[src/rtl/sw_debounce3_if.sv]
// Switch-conditioner bus: raw switch levels in; debounced levels and
// one-cycle edge strobes out.
interface sw_debounce3_if #(
    parameter int N = 3
);
    logic [N-1:0] sw_in;
    logic [N-1:0] sw_out;
    logic [N-1:0] sw_rise;
    logic [N-1:0] sw_fall;
    logic         changed;

    // Board/stimulus side: drives the raw switches, observes the conditioned view
    modport master (
        output sw_in,
        input  sw_out,
        input  sw_rise,
        input  sw_fall,
        input  changed
    );

    // Conditioner side
    modport slave (
        input  sw_in,
        output sw_out,
        output sw_rise,
        output sw_fall,
        output changed
    );
endinterface

[src/rtl/sw_debounce3.sv]
// sw_debounce3: per-channel two-flop synchroniser followed by a stability
// counter. A channel's clean level only changes once the synchronised input
// has disagreed with it for STABLE_CNT consecutive cycles; any agreeing cycle
// restarts the count. Rise/fall strobes are registered alongside the level
// so they line up with the cycle in which the new level first appears.
module sw_debounce3 #(
    parameter int N          = 3,
    parameter int STABLE_CNT = 4
) (
    input  logic            clk,
    input  logic            rst_n,
    sw_debounce3_if.slave   bus
);
    localparam int                 CNT_W   = $clog2(STABLE_CNT) + 1;
    localparam logic [CNT_W-1:0]   CNT_MAX = CNT_W'(STABLE_CNT - 1);

    logic [N-1:0]     r_s1;
    logic [N-1:0]     r_s2;
    logic [CNT_W-1:0] r_cnt [N];
    logic [N-1:0]     r_sw_out;
    logic [N-1:0]     r_sw_rise;
    logic [N-1:0]     r_sw_fall;

    logic [CNT_W-1:0] w_cnt_nxt [N];
    logic [N-1:0]     w_out_nxt;
    logic [N-1:0]     w_rise_nxt;
    logic [N-1:0]     w_fall_nxt;

    // Next-state of each channel's debounce counter, level and strobes
    always_comb begin
        w_out_nxt  = r_sw_out;
        w_rise_nxt = {N{1'b0}};
        w_fall_nxt = {N{1'b0}};
        for (int i = 0; i < N; i++) begin
            w_cnt_nxt[i] = {CNT_W{1'b0}};
            if (r_s2[i] == r_sw_out[i]) begin
                // Input agrees with the accepted level: restart qualification
                w_cnt_nxt[i] = {CNT_W{1'b0}};
            end else if (r_cnt[i] == CNT_MAX) begin
                // Disagreement has persisted long enough: accept the new level
                w_cnt_nxt[i]  = {CNT_W{1'b0}};
                w_out_nxt[i]  = r_s2[i];
                w_rise_nxt[i] = r_s2[i];
                w_fall_nxt[i] = ~r_s2[i];
            end else begin
                w_cnt_nxt[i] = r_cnt[i] + CNT_W'(1);
            end
        end
    end

    // Synchroniser, counters, debounced level and strobes; synchronous reset
    always_ff @(posedge clk) begin
        if (!rst_n) begin
            r_s1      <= {N{1'b0}};
            r_s2      <= {N{1'b0}};
            r_sw_out  <= {N{1'b0}};
            r_sw_rise <= {N{1'b0}};
            r_sw_fall <= {N{1'b0}};
            for (int i = 0; i < N; i++) begin
                r_cnt[i] <= {CNT_W{1'b0}};
            end
        end else begin
            r_s1      <= bus.sw_in;
            r_s2      <= r_s1;
            r_sw_out  <= w_out_nxt;
            r_sw_rise <= w_rise_nxt;
            r_sw_fall <= w_fall_nxt;
            for (int i = 0; i < N; i++) begin
                r_cnt[i] <= w_cnt_nxt[i];
            end
        end
    end

    assign bus.sw_out  = r_sw_out;
    assign bus.sw_rise = r_sw_rise;
    assign bus.sw_fall = r_sw_fall;
    // Derived from registered strobes only, so it is glitch-free in practice
    assign bus.changed = |(r_sw_rise | r_sw_fall);

endmodule

[src/flat_wrapper.sv]
// flat-port wrapper written by rule: the top's interface ports become plain ports
module sw_debounce3_flat 
#(
    parameter int N          = 3,
    parameter int STABLE_CNT = 4
)
  (clk, rst_n, bus_sw_in, bus_sw_out, bus_sw_rise, bus_sw_fall, bus_changed);
  sw_debounce3_if #(.N(N)) bus_i ();
  input  logic clk;
  input  logic rst_n;
  input wire logic [$bits(bus_i.sw_in)-1:0] bus_sw_in;
  output wire logic [$bits(bus_i.sw_out)-1:0] bus_sw_out;
  output wire logic [$bits(bus_i.sw_rise)-1:0] bus_sw_rise;
  output wire logic [$bits(bus_i.sw_fall)-1:0] bus_sw_fall;
  output wire logic [$bits(bus_i.changed)-1:0] bus_changed;
  assign bus_i.sw_in = bus_sw_in;
  assign bus_sw_out = bus_i.sw_out;
  assign bus_sw_rise = bus_i.sw_rise;
  assign bus_sw_fall = bus_i.sw_fall;
  assign bus_changed = bus_i.changed;
  sw_debounce3 #(.N(N), .STABLE_CNT(STABLE_CNT)) u_core (.clk(clk), .rst_n(rst_n), .bus(bus_i));
endmodule
[config.mk]
export PLATFORM = asap7
export DESIGN_NAME = sw_debounce3_flat
export DESIGN_NICKNAME = d
export VERILOG_FILES = /design/src/rtl/sw_debounce3_if.sv /design/src/rtl/sw_debounce3.sv /design/src/flat_wrapper.sv
export SDC_FILE = /design/constraint.sdc
export NUM_CORES = 1
export LEC_CHECK = 0
export BUFFER_PORTS_ARGS = -buffer_cell BUFx2_ASAP7_75t_R
export CAP_MARGIN = 20
export CORE_MARGIN = 1
export CORE_UTILIZATION = 59
export CORNER = WC
export CTS_BUF_LIST = BUFx16f_ASAP7_75t_R
export DETAILED_ROUTE_END_ITERATION = 7
export GPL_TIMING_DRIVEN = 1
export MAX_ROUTING_LAYER = M5
export PLACE_DENSITY = 0.88
export SYNTH_ARGS = -nofsm -noshare
export SYNTH_HDL_FRONTEND = slang
export SYNTH_SLANG_ARGS = --single-unit
[constraint.sdc]
# times in ps, capacitances in fF
create_clock -name clk -period 495 [get_ports clk]
set_input_delay 74.25 -clock clk [delete_from_list [all_inputs] [get_ports clk]]
set_output_delay 74.25 -clock clk [all_outputs]
set_load 2 [all_outputs]
==> results of run 1 <==
## cell type report
cell class              count  area (um2)
well taps                  34       0.991
clock buffers               3       0.962
flip-flops and latches     24        7.00
multi-input cells          44        4.67
clock inverters             1      0.0729
repair buffers             14        1.02
inverters                  17       0.773
fillers                    97        5.83
## state kept, by name (all words and copies together) (netlist names)
signal and flops:
u_core.r_s1 3, u_core.r_s2 3, u_core.bus.sw_fall 3, u_core.bus.sw_rise 3, u_core.r_cnt 9, u_core.bus.sw_out 3
## layer usage
layer,GRT usage (%),vias to the layer above,wire length (um)
M1,-,313,-
M2,10.9,362,63
M3,11.7,31,90
M4,2.33,9,13
M5,2.69,0,6
M6,-,0,0
M7,-,-,0
## worst max-delay path: cells and delay by family, from the launching register on
kind | cells | cell delay, ps
flip-flops | 1 | 79
buffers and inverters | 2 | 45
AND/OR/NAND/NOR | 2 | 88
## worst max-delay path by stage
stage,startpoint,end,slack (ps),depth (start not counted)
after floorplan,u_core.bus.sw_rise[1]$_SDFF_PP0_,bus_changed,247,3
after global placement,u_core.bus.sw_rise[1]$_SDFF_PP0_,bus_changed,222,4
after detailed placement,u_core.bus.sw_rise[1]$_SDFF_PP0_,bus_changed,213,4
after CTS,u_core.bus.sw_rise[1]$_SDFF_PP0_,bus_changed,157,4
after global routing,u_core.bus.sw_rise[1]$_SDFF_PP0_,bus_changed,148,4
final,u_core.bus.sw_rise[1]$_SDFF_PP0_,bus_changed,159,4
## where the power goes
part / leakage [nW] / internal [mW] / switching, mW
logic: 118 / 0.00141 / 0.00122
registers: 62.1 / 0.0462 / 0.000493
clock network: 22.3 / 0.0335 / 0.0158
total: 203 / 0.0811 / 0.0175
## placed cells by master, fill, tap and decap left out, drive strengths merged
cell type  netlist  layout
XOR2             6       6
BUF              4      17
AND4             2       2
INV             17      18
NAND2            2       2
OA211            2       2
AO21             3       3
AND5             6       6
OR3              1       1
AND2             6       6
OR2              1       1
DFFHQN          24      24
AND3            10      10
NOR2             5       5
## kinds of logic after synthesis
| family | Yosys count | synth area share (%) |
|---|---|---|
| simple gates | 33 | 24.9 |
| flops | 24 | 54.4 |
| buf+inv | 21 | 9.40 |
| xor+xnor | 6 | 7.47 |
| compound gates | 5 | 3.85 |
## stage by stage
step	power [mW]	area, um2	instances	setup WS [ps]
2_1_floorplan	0.0501	12.9	89	247
3_3_place_gp	0.0506	14.4	133	222
3_5_place_dp	0.0506	14.4	133	213
4_1_cts	0.0993	15.5	137	157
5_1_grt	0.101	15.5	137	148
6_report	0.0988	15.5	137	159
==> impl_metrics.json, run 1 <==
{
  "status": "complete, no violations",
  "core_area_um2": 21.3,
  "ys_seq_elements": 24,
  "grt_pass1_wl_um": 307,
  "area_delta_synth_final_pct": 20.3,
  "dieArea_um2": 44.5,
  "insertion_delay_ps": 51,
  "peakVddDrop_v": 0.00316,
  "yosys-top-cells-count": "DFFHQNx1 (24), INVx1 (15), AND3x1 (10)",
  "hold_violations": 0,
  "avgViaCountPerCell": 5.22,
  "clock_sinks": 24,
  "drcViolationCount": 0,
  "fin_skew_ps": 2.17,
  "diodes": 0,
  "firstDrtPassIters": 2,
  "cts.reportedPaths.clkPinSlew_ps": 16,
  "syn_area_per_cell_um2": 0.145,
  "avgRoutedWirePerCell_um": 1.26,
  "crit_type": "register to output port",
  "cts_buffers": 3,
  "rsz0062_at_grt": "false",
  "grt-ovfl-total": 0,
  "powerDensity_mw_per_mm2": 6380,
  "whs_endpoint": "u_core.r_s1[2]$_SDFF_PN0_",
  "grt_pass1_vias": 728,
  "reg2reg_slack_ps": 263,
  "final-max-slew-violation-count": 0,
  "cp_data_required_time_ps": 421,
  "die_w_um": 6.67,
  "synthArstFlopShare_pct": 0,
  "portBuffers": 14,
  "postCtsSetupBuffers": 0,
  "clock.fmax_ghz": 2.98,
  "hp-start": "bus_sw_in[2]",
  "r2r-end": "u_core.bus.sw_out[1]$_SDFFE_PN0P_",
  "yosys.area.top_type_share_pct": 54.4,
  "fin_nets": 109,
  "ff2ff_path_depth": 3,
  "critPathMaxStageDelay_ps": 79,
  "totalWireLength_um": 173,
  "period_share_pct": 67.9,
  "worstPathCellList": "AND4x1, AND3x1, INVx1, BUFx2",
  "ios": 15,
  "yosysSeqAreaShare_pct": 54.4,
  "grt_usage_pct": 7.34,
  "place_hpwl_um": 122,
  "setup_viol": 0,
  "post-route-util_pct": 72.6,
  "cts-root-buf": "BUFx16f",
  "drive_gt1_share_pct": 35.9,
  "critPathMaxFanout": 2,
  "place.gp.congestion": 0.507,
  "end_kind": "output port",
  "hold_path_depth": 2,
  "rows": 17,
  "clockBufferDepth": 2,
  "reg2reg_from": "u_core.r_cnt[0][3]$_SDFF_PP0_",
  "synth_top_cells_by_area": "DFFHQNx1 (54%), XOR2x2 (7.5%), AND3x1 (6.8%), AND5x1 (5.4%), INVx1 (5.1%)",
  "vias": 715,
  "fp.dieH_um": 6.67,
  "synth.largest_area_cell": "DFFHQNx1",
  "h-tree-depth": 1,
  "synth_ff_type": "DFFHQNx1",
  "yosys_warnings": 2,
  "fin_crit_ps": 336,
  "syn_nets": 94,
  "maxSlewHeadroom_pct": 65.0,
  "syn-cell-area_um2": 12.9,
  "tightest_slew_ps": 112,
  "final.setup.tns_ps": 0,
  "initial_utilization_pct": 60.4,
  "drt_iter0_drc": 15,
  "cts_tree": "built",
  "yosysUniqueCellTypes": 17,
  "critPathArrivalTime_ps": 262,
  "antenna_left": 0,
  "yosysMostFrequentCell": "DFFHQNx1",
  "postCtsHoldBufs": 0,
  "fin_hold_ws_ps": 54.1,
  "synthCells": 89,
  "min_path_type": "primary input to register",
  "slowest_stage": "DFFHQNx1",
  "grt_max_degree": 25,
  "drv_cap": 0,
  "cts_resized": 0,
  "p_leak_nw": 203,
  "start_kind": "register"
}
No activity file was read; power rests on OpenSTA's default activity.
==> inputs of run 2 (changes only) <==
--- a/config.mk
+++ b/config.mk
@@ -5,16 +5,17 @@
 export SDC_FILE = /design/constraint.sdc
 export NUM_CORES = 1
 export LEC_CHECK = 0
+export ABC_AREA = 1
 export BUFFER_PORTS_ARGS = -buffer_cell BUFx2_ASAP7_75t_R
 export CAP_MARGIN = 20
 export CORE_MARGIN = 1
-export CORE_UTILIZATION = 59
+export CORE_UTILIZATION = 55
 export CORNER = WC
 export CTS_BUF_LIST = BUFx16f_ASAP7_75t_R
 export DETAILED_ROUTE_END_ITERATION = 7
 export GPL_TIMING_DRIVEN = 1
 export MAX_ROUTING_LAYER = M5
-export PLACE_DENSITY = 0.88
+export PLACE_DENSITY = 0.83
 export SYNTH_ARGS = -nofsm -noshare
 export SYNTH_HDL_FRONTEND = slang
 export SYNTH_SLANG_ARGS = --single-unit
==> constraint.sdc (replaced) <==
# times in ps, capacitances in fF
create_clock -name clk -period 350 [get_ports clk]
set_input_delay 52.5 -clock clk [delete_from_list [all_inputs] [get_ports clk]]
set_output_delay 52.5 -clock clk [all_outputs]
set_load 2 [all_outputs]
==> run 2 against run 1 <==
Compared with the run above:
- global-route usage shrank 1.8 points
- power grew 39%
- count of clock-buffer cells in the layout is the same
- clock power grew 35%
- critical path depth shrank 1
- worst setup slack lost 88 ps
- critical endpoint unchanged
- largest cell class unchanged
==> impl_metrics.json, run 2 <==
{
  "status": "complete, no violations",
  "p_leak_nw": 196,
  "grt_pass1_vias": 694,
  "dieArea_um2": 48.2,
  "critPathArrivalTime_ps": 227,
  "portBuffers": 14,
  "setup_viol": 0,
  "synth.largest_area_cell": "DFFHQNx1",
  "ios": 15,
  "crit_type": "register to output port",
  "clockBufferDepth": 2,
  "final_cell_mix": "DFFHQNx1 (24), NOR2x1 (19), BUFx2 (14), INVx1 (13), NAND2x1 (10)",
  "synthArstFlopShare_pct": 0,
  "layout_commonest_cell": "DFFHQNx1",
  "postCtsSetupBuffers": 0,
  "insertion_delay_ps": 50,
  "yosys-top-cells-count": "DFFHQNx1 (24), NOR2x1 (19), INVx1 (13)",
  "fin_crit_ps": 280,
  "critPathMaxStageDelay_ps": 78,
  "regMostFlops": "u_core.r_cnt",
  "rsz0062_at_grt": "false",
  "core_area_um2": 23.9,
  "final-max-slew-violation-count": 0,
  "area_delta_synth_final_pct": 22.6,
  "fin_skew_ps": 1.56,
  "clock_sinks": 24,
  "placedCellCount": 147,
  "yosys.area.top_type_share_pct": 52.1,
  "fin_nets": 121,
  "period_share_pct": 79.9,
  "yosysMostFrequentCell": "DFFHQNx1",
  "syn_nets": 102,
  "reg2reg_slack_ps": 111,
  "final.setup.tns_ps": 0,
  "synth_top_cells_by_area": "DFFHQNx1 (52%), NOR2x1 (12%), NAND3x1 (8.4%), NAND2x1 (6.5%), AND2x2 (5.2%)",
  "avgRoutedWirePerCell_um": 1.03,
  "start_kind": "register",
  "powerDensity_mw_per_mm2": 8310,
  "postCtsHoldBufs": 0,
  "ff2ff_path_depth": 4,
  "totalWireLength_um": 154,
  "end_kind": "output port",
  "grt_max_degree": 13,
  "hold_violations": 0,
  "cts-root-buf": "BUFx16f",
  "clock.fmax_ghz": 3.58,
  "fp.dieH_um": 6.94,
  "critPathMaxFanout": 2,
  "reg2reg_from": "u_core.r_s2[0]$_SDFF_PN0_",
  "cts_resized": 0,
  "yosysUniqueCellTypes": 13,
  "antenna_left": 0,
  "place.gp.congestion": 0.523,
  "yosysSeqAreaShare_pct": 52.1,
  "cts_buffers": 3,
  "tightest_slew_ps": 79.1,
  "drcViolationCount": 0,
  "drt_iter0_drc": 17,
  "cp_data_required_time_ps": 298,
  "hold_path_depth": 2,
  "route.layer.m2.wl_um": 74,
  "whs_endpoint": "u_core.r_s1[2]$_SDFF_PN0_",
  "dr_wl_m4_um": 7,
  "diodes": 0,
  "drv_cap": 0,
  "die_w_um": 6.94,
  "grt_pass1_wl_um": 267,
  "place_hpwl_um": 127,
  "worstPathCellList": "AND4x1, NAND2x1, BUFx2",
  "route.m3.wl_um": 68,
  "slowest_stage": "DFFHQNx1",
  "synthCells": 97,
  "path_buf_inv": 1,
  "initial_utilization_pct": 56.3,
  "grt_usage_pct": 5.56,
  "firstDrtPassIters": 2,
  "yosys_warnings": 2,
  "syn-cell-area_um2": 13.4,
  "hp-start": "bus_sw_in[2]",
  "rows": 18,
  "h-tree-depth": 1,
  "ys_seq_elements": 24,
  "fin_cells": 150,
  "avgViaCountPerCell": 4.74,
  "cts_tree": "built",
  "min_path_type": "primary input to register",
  "cts.reportedPaths.clkPinSlew_ps": 15,
  "r2r-end": "u_core.r_cnt[0][2]$_SDFF_PP0_",
  "maxSlewHeadroom_pct": 75.3,
  "vias": 711,
  "crit_family": "flip-flops",
  "syn_area_per_cell_um2": 0.139,
  "peakVddDrop_v": 0.00556,
  "largest_reg_flops": 9,
  "grt-ovfl-total": 0,
  "drive_gt1_share_pct": 25.4,
  "synth_ff_type": "DFFHQNx1"
}
-- run 2: changes by cell type in the layout (fill, tap and decap cells not counted), moves of 5 or more --
cell | before | now
AND3x1 | 10 | 3
AND5x1 | 6 | 0
AOI21x1 | 0 | 5
NAND2x1 | 2 | 10
NAND3x1 | 0 | 7
NOR2x1 | 3 | 19
XOR2x2 | 6 | 0
-- run 2: cells by family after synthesis --
| family | count (synthesis) | share of synthesized area [%] |
|---|---|---|
| and+or+nand+nor | 48 | 35.1 |
| DFF | 24 | 52.1 |
| buffers and inverters | 17 | 6.29 |
| AOI/OAI and AO/OA | 8 | 6.51 |
-- run 2: metal layers --
metal  vias up  GRT usage (%)  share of wire [%]
M1         328              -                  -
M2         358           9.54                 48
M3          19           7.63                 44
M4           6           1.96                4.5
M5           0           2.00                1.9
M6           0              -                  0
M7           -              -                  0
-- run 2: cell type report --
| cell class | count | area (um2) |
|---|---|---|
| clock buffer | 3 | 0.962 |
| fill | 117 | 7.41 |
| inverter | 17 | 0.846 |
| multi-input combinational | 56 | 5.60 |
| sequential | 24 | 7.00 |
| tap | 36 | 1.05 |
| timing repair buffer | 14 | 1.02 |
-- run 2: worst max path at each step --
stage          slack, ps                               end                              from  depth (start not counted)
5_1_grt               63                       bus_changed  u_core.bus.sw_rise[1]$_SDFF_PP0_                          3
3_5_place_dp         105     u_core.r_cnt[0][2]$_SDFF_PP0_         u_core.r_s2[0]$_SDFF_PN0_                          4
6_report              70                       bus_changed  u_core.bus.sw_rise[1]$_SDFF_PP0_                          3
3_3_place_gp         110  u_core.bus.sw_rise[0]$_SDFF_PP0_         u_core.r_s2[0]$_SDFF_PN0_                          4
4_1_cts               68                       bus_changed  u_core.bus.sw_rise[1]$_SDFF_PP0_                          3
2_1_floorplan        115     u_core.r_cnt[0][1]$_SDFF_PP0_         u_core.r_s2[0]$_SDFF_PN0_                          4
-- run 2: metrics by stage --
stage / worst slack [ps] / util [%] / instance area, um2 / total power [mW] / hold WS (ps)
5_1_grt: 63.0 / 69.0 / 16.5 / 0.139 / 33.2
3_3_place_gp: 110 / 65.0 / 15.5 / 0.0718 / 71.8
4_1_cts: 67.8 / 69.0 / 16.5 / 0.138 / 33.5
3_5_place_dp: 105 / 65.0 / 15.5 / 0.0719 / 71.9
2_1_floorplan: 115 / - / 13.4 / 0.0708 / 53.4
6_report: 70.5 / 69.0 / 16.5 / 0.137 / 34.2
-- run 2: power by group --
part           switching, mW  internal, mW  leakage, nW
clock                 0.0201        0.0464         21.2
sequential          0.000743        0.0655         62.1
combinational        0.00228       0.00168          113
==> inputs of run 3 (changes only) <==
--- a/config.mk
+++ b/config.mk
@@ -9,13 +9,13 @@
 export BUFFER_PORTS_ARGS = -buffer_cell BUFx2_ASAP7_75t_R
 export CAP_MARGIN = 20
 export CORE_MARGIN = 1
-export CORE_UTILIZATION = 55
+export CORE_UTILIZATION = 50
 export CORNER = WC
 export CTS_BUF_LIST = BUFx16f_ASAP7_75t_R
 export DETAILED_ROUTE_END_ITERATION = 7
 export GPL_TIMING_DRIVEN = 1
 export MAX_ROUTING_LAYER = M5
-export PLACE_DENSITY = 0.83
+export PLACE_DENSITY = 0.8
 export SYNTH_ARGS = -nofsm -noshare
 export SYNTH_HDL_FRONTEND = slang
 export SYNTH_SLANG_ARGS = --single-unit
==> constraint.sdc (replaced) <==
# times in ps, capacitances in fF
create_clock -name clk -period 235 [get_ports clk]
set_input_delay 35.25 -clock clk [delete_from_list [all_inputs] [get_ports clk]]
set_output_delay 35.25 -clock clk [all_outputs]
set_load 2 [all_outputs]
==> run 3 against run 2 <==
Compared with the run above:
- the run now ends with negative setup slack unresolved
- register-to-register slack worse by 100 ps
- flip-flop and latch count stayed put
- clock skew is 0.28 ps higher
- clock power is 52% higher
- worst setup slack worse by 98 ps
- global-route usage is 0.77 points higher
- first-iteration DRC count is 12% higher
- via count is 8.7% higher
- non-clock buffer count is 12 higher
- critical endpoint unchanged
- largest cell class unchanged
- largest power group unchanged
==> impl_metrics.json, run 3 (synthesis results as in run 2) <==
{
  "status": "finished, violations left",
  "violations": "negative setup slack",
  "total_power_mw": 0.207,
  "reg2reg_from": "u_core.r_cnt[0][3]$_SDFF_PP0_",
  "totalWireLength_um": 184,
  "firstDrtPassIters": 2,
  "hold_violations": 0,
  "peakVddDrop_v": 0.00915,
  "fp.dieH_um": 7.19,
  "fin_cells": 162,
  "place_hpwl_um": 141,
  "cts_buffers": 3,
  "critPathMaxFanout": 2,
  "vias": 773,
  "crit_start": "u_core.bus.sw_fall[0]$_SDFF_PP0_",
  "dieArea_um2": 51.6,
  "h-tree-depth": 1,
  "place.gp.congestion": 0.525,
  "ios": 15,
  "tightest_slew_ps": 80.7,
  "route.layer.m2.wl_um": 71,
  "clock.fmax_ghz": 3.80,
  "cp_data_required_time_ps": 200,
  "worst_slack_ps": -28.0,
  "period_share_pct": 112,
  "drcViolationCount": 0,
  "drt_iter0_drc": 19,
  "grt_usage_pct": 6.33,
  "regMostFlops": "u_core.r_cnt",
  "rows": 18,
  "cts_tree": "built",
  "grt_max_degree": 13,
  "start_kind": "register",
  "maxSlewHeadroom_pct": 74.8,
  "clockBufferDepth": 2,
  "portBuffers": 14,
  "fin_crit_ps": 263,
  "fillers": 126,
  "largest_reg_flops": 9,
  "p_leak_nw": 218,
  "placedCellCount": 156,
  "end_kind": "output port",
  "clock_sinks": 24,
  "final_cell_mix": "DFFHQNx1 (24), BUFx2 (22), NOR2x1 (19), INVx1 (12), NAND2x1 (10)",
  "core_area_um2": 24.9,
  "critPathArrivalTime_ps": 228,
  "die_w_um": 7.19,
  "ff_latch_area_um2": 7.00,
  "insertion_delay_ps": 50,
  "multi_input_area_um2": 5.60,
  "fin_nets": 133,
  "dr_wl_m4_um": 14,
  "layout_commonest_cell": "DFFHQNx1",
  "final-max-slew-violation-count": 0,
  "area_delta_synth_final_pct": 29.6,
  "antenna_left": 0,
  "place_area_um2": 16.2,
  "cts-root-buf": "BUFx16f",
  "avgViaCountPerCell": 4.77,
  "drv_cap": 0,
  "route.m3.wl_um": 92,
  "postCtsHoldBufs": 0,
  "r2r-end": "u_core.r_cnt[0][5]$_SDFF_PP0_",
  "powerDensity_mw_per_mm2": 11900,
  "ff2ff_path_depth": 4,
  "rsz0062_at_grt": "true",
  "avgRoutedWirePerCell_um": 1.14,
  "post-route-util_pct": 69.9,
  "initial_utilization_pct": 53.9,
  "grt-ovfl-total": 0,
  "grt_pass1_vias": 836,
  "crit_path_end": "bus_changed",
  "min_path_type": "primary input to register",
  "diodes": 0,
  "final_area_um2": 17.4,
  "setup_viol": 2,
  "final.setup.tns_ps": -38.7,
  "fin_skew_ps": 1.85,
  "crit_type": "register to output port",
  "cts.reportedPaths.clkPinSlew_ps": 15,
  "drive_gt1_share_pct": 33.3,
  "grt_pass1_wl_um": 315,
  "reg2reg_slack_ps": 10
}
## run 3: worst max-delay path, cell delays in order (launching register included)
cell,delay (ps)
DFFHQNx1,80
AND4x1,53
NAND2x1,15
BUFx3,30
## run 3: worst min-delay path by stage
stage | startpoint | end | slack (ps) | cells past startpoint
global placement | bus_sw_in[2] | u_core.r_s1[2]$_SDFF_PN0_ | 71 | 2
global route | bus_sw_in[0] | u_core.r_s1[0]$_SDFF_PN0_ | 16 | 2
floorplan | rst_n | u_core.bus.sw_out[0]$_SDFFE_PN0P_ | 36 | 2
CTS | bus_sw_in[0] | u_core.r_s1[0]$_SDFF_PN0_ | 16 | 2
finish | bus_sw_in[0] | u_core.r_s1[0]$_SDFF_PN0_ | 16 | 2
detailed placement | bus_sw_in[0] | u_core.r_s1[0]$_SDFF_PN0_ | 71 | 2
## run 3: cell type report
cell class	instances	area share (%)
multi-input combinational	56	32.1
clock buffer	3	5.52
tap	36	6.03
timing repair buffer	26	11.2
sequential	24	40.2
inverter	17	4.94
## run 3: layer usage
| metal | global-route usage, % | up-vias | part of all wire, % |
|---|---|---|---|
| M6 | - | 0 | 0 |
| M3 | 10.6 | 20 | 50 |
| M1 | - | 352 | - |
| M5 | 2.01 | 0 | 2.7 |
| M4 | 2.30 | 7 | 7.6 |
| M7 | - | - | 0 |
| M2 | 8.78 | 394 | 39 |
## run 3: through the flow
| stage | hold WS, ps | worst slack, ps |
|---|---|---|
| after floorplan | 36.2 | 5.62 |
| final | 16.3 | -28.0 |
| after detailed placement | 70.9 | 6.47 |
| after global routing | 15.7 | -34.2 |
| after global placement | 70.8 | 12.2 |
| after CTS | 16.0 | -28.1 |
## run 3: power breakdown
group | switching (mW) | internal, mW
Clock | 0.0317 | 0.0691
Combinational | 0.00392 | 0.00354
Sequential | 0.000999 | 0.0975
## run 3: timing repair
item	CTS	global route
endpoints found under the setup margin	4	4
pin swaps	1	0
setup buffers	3	0
resized for setup	2	1
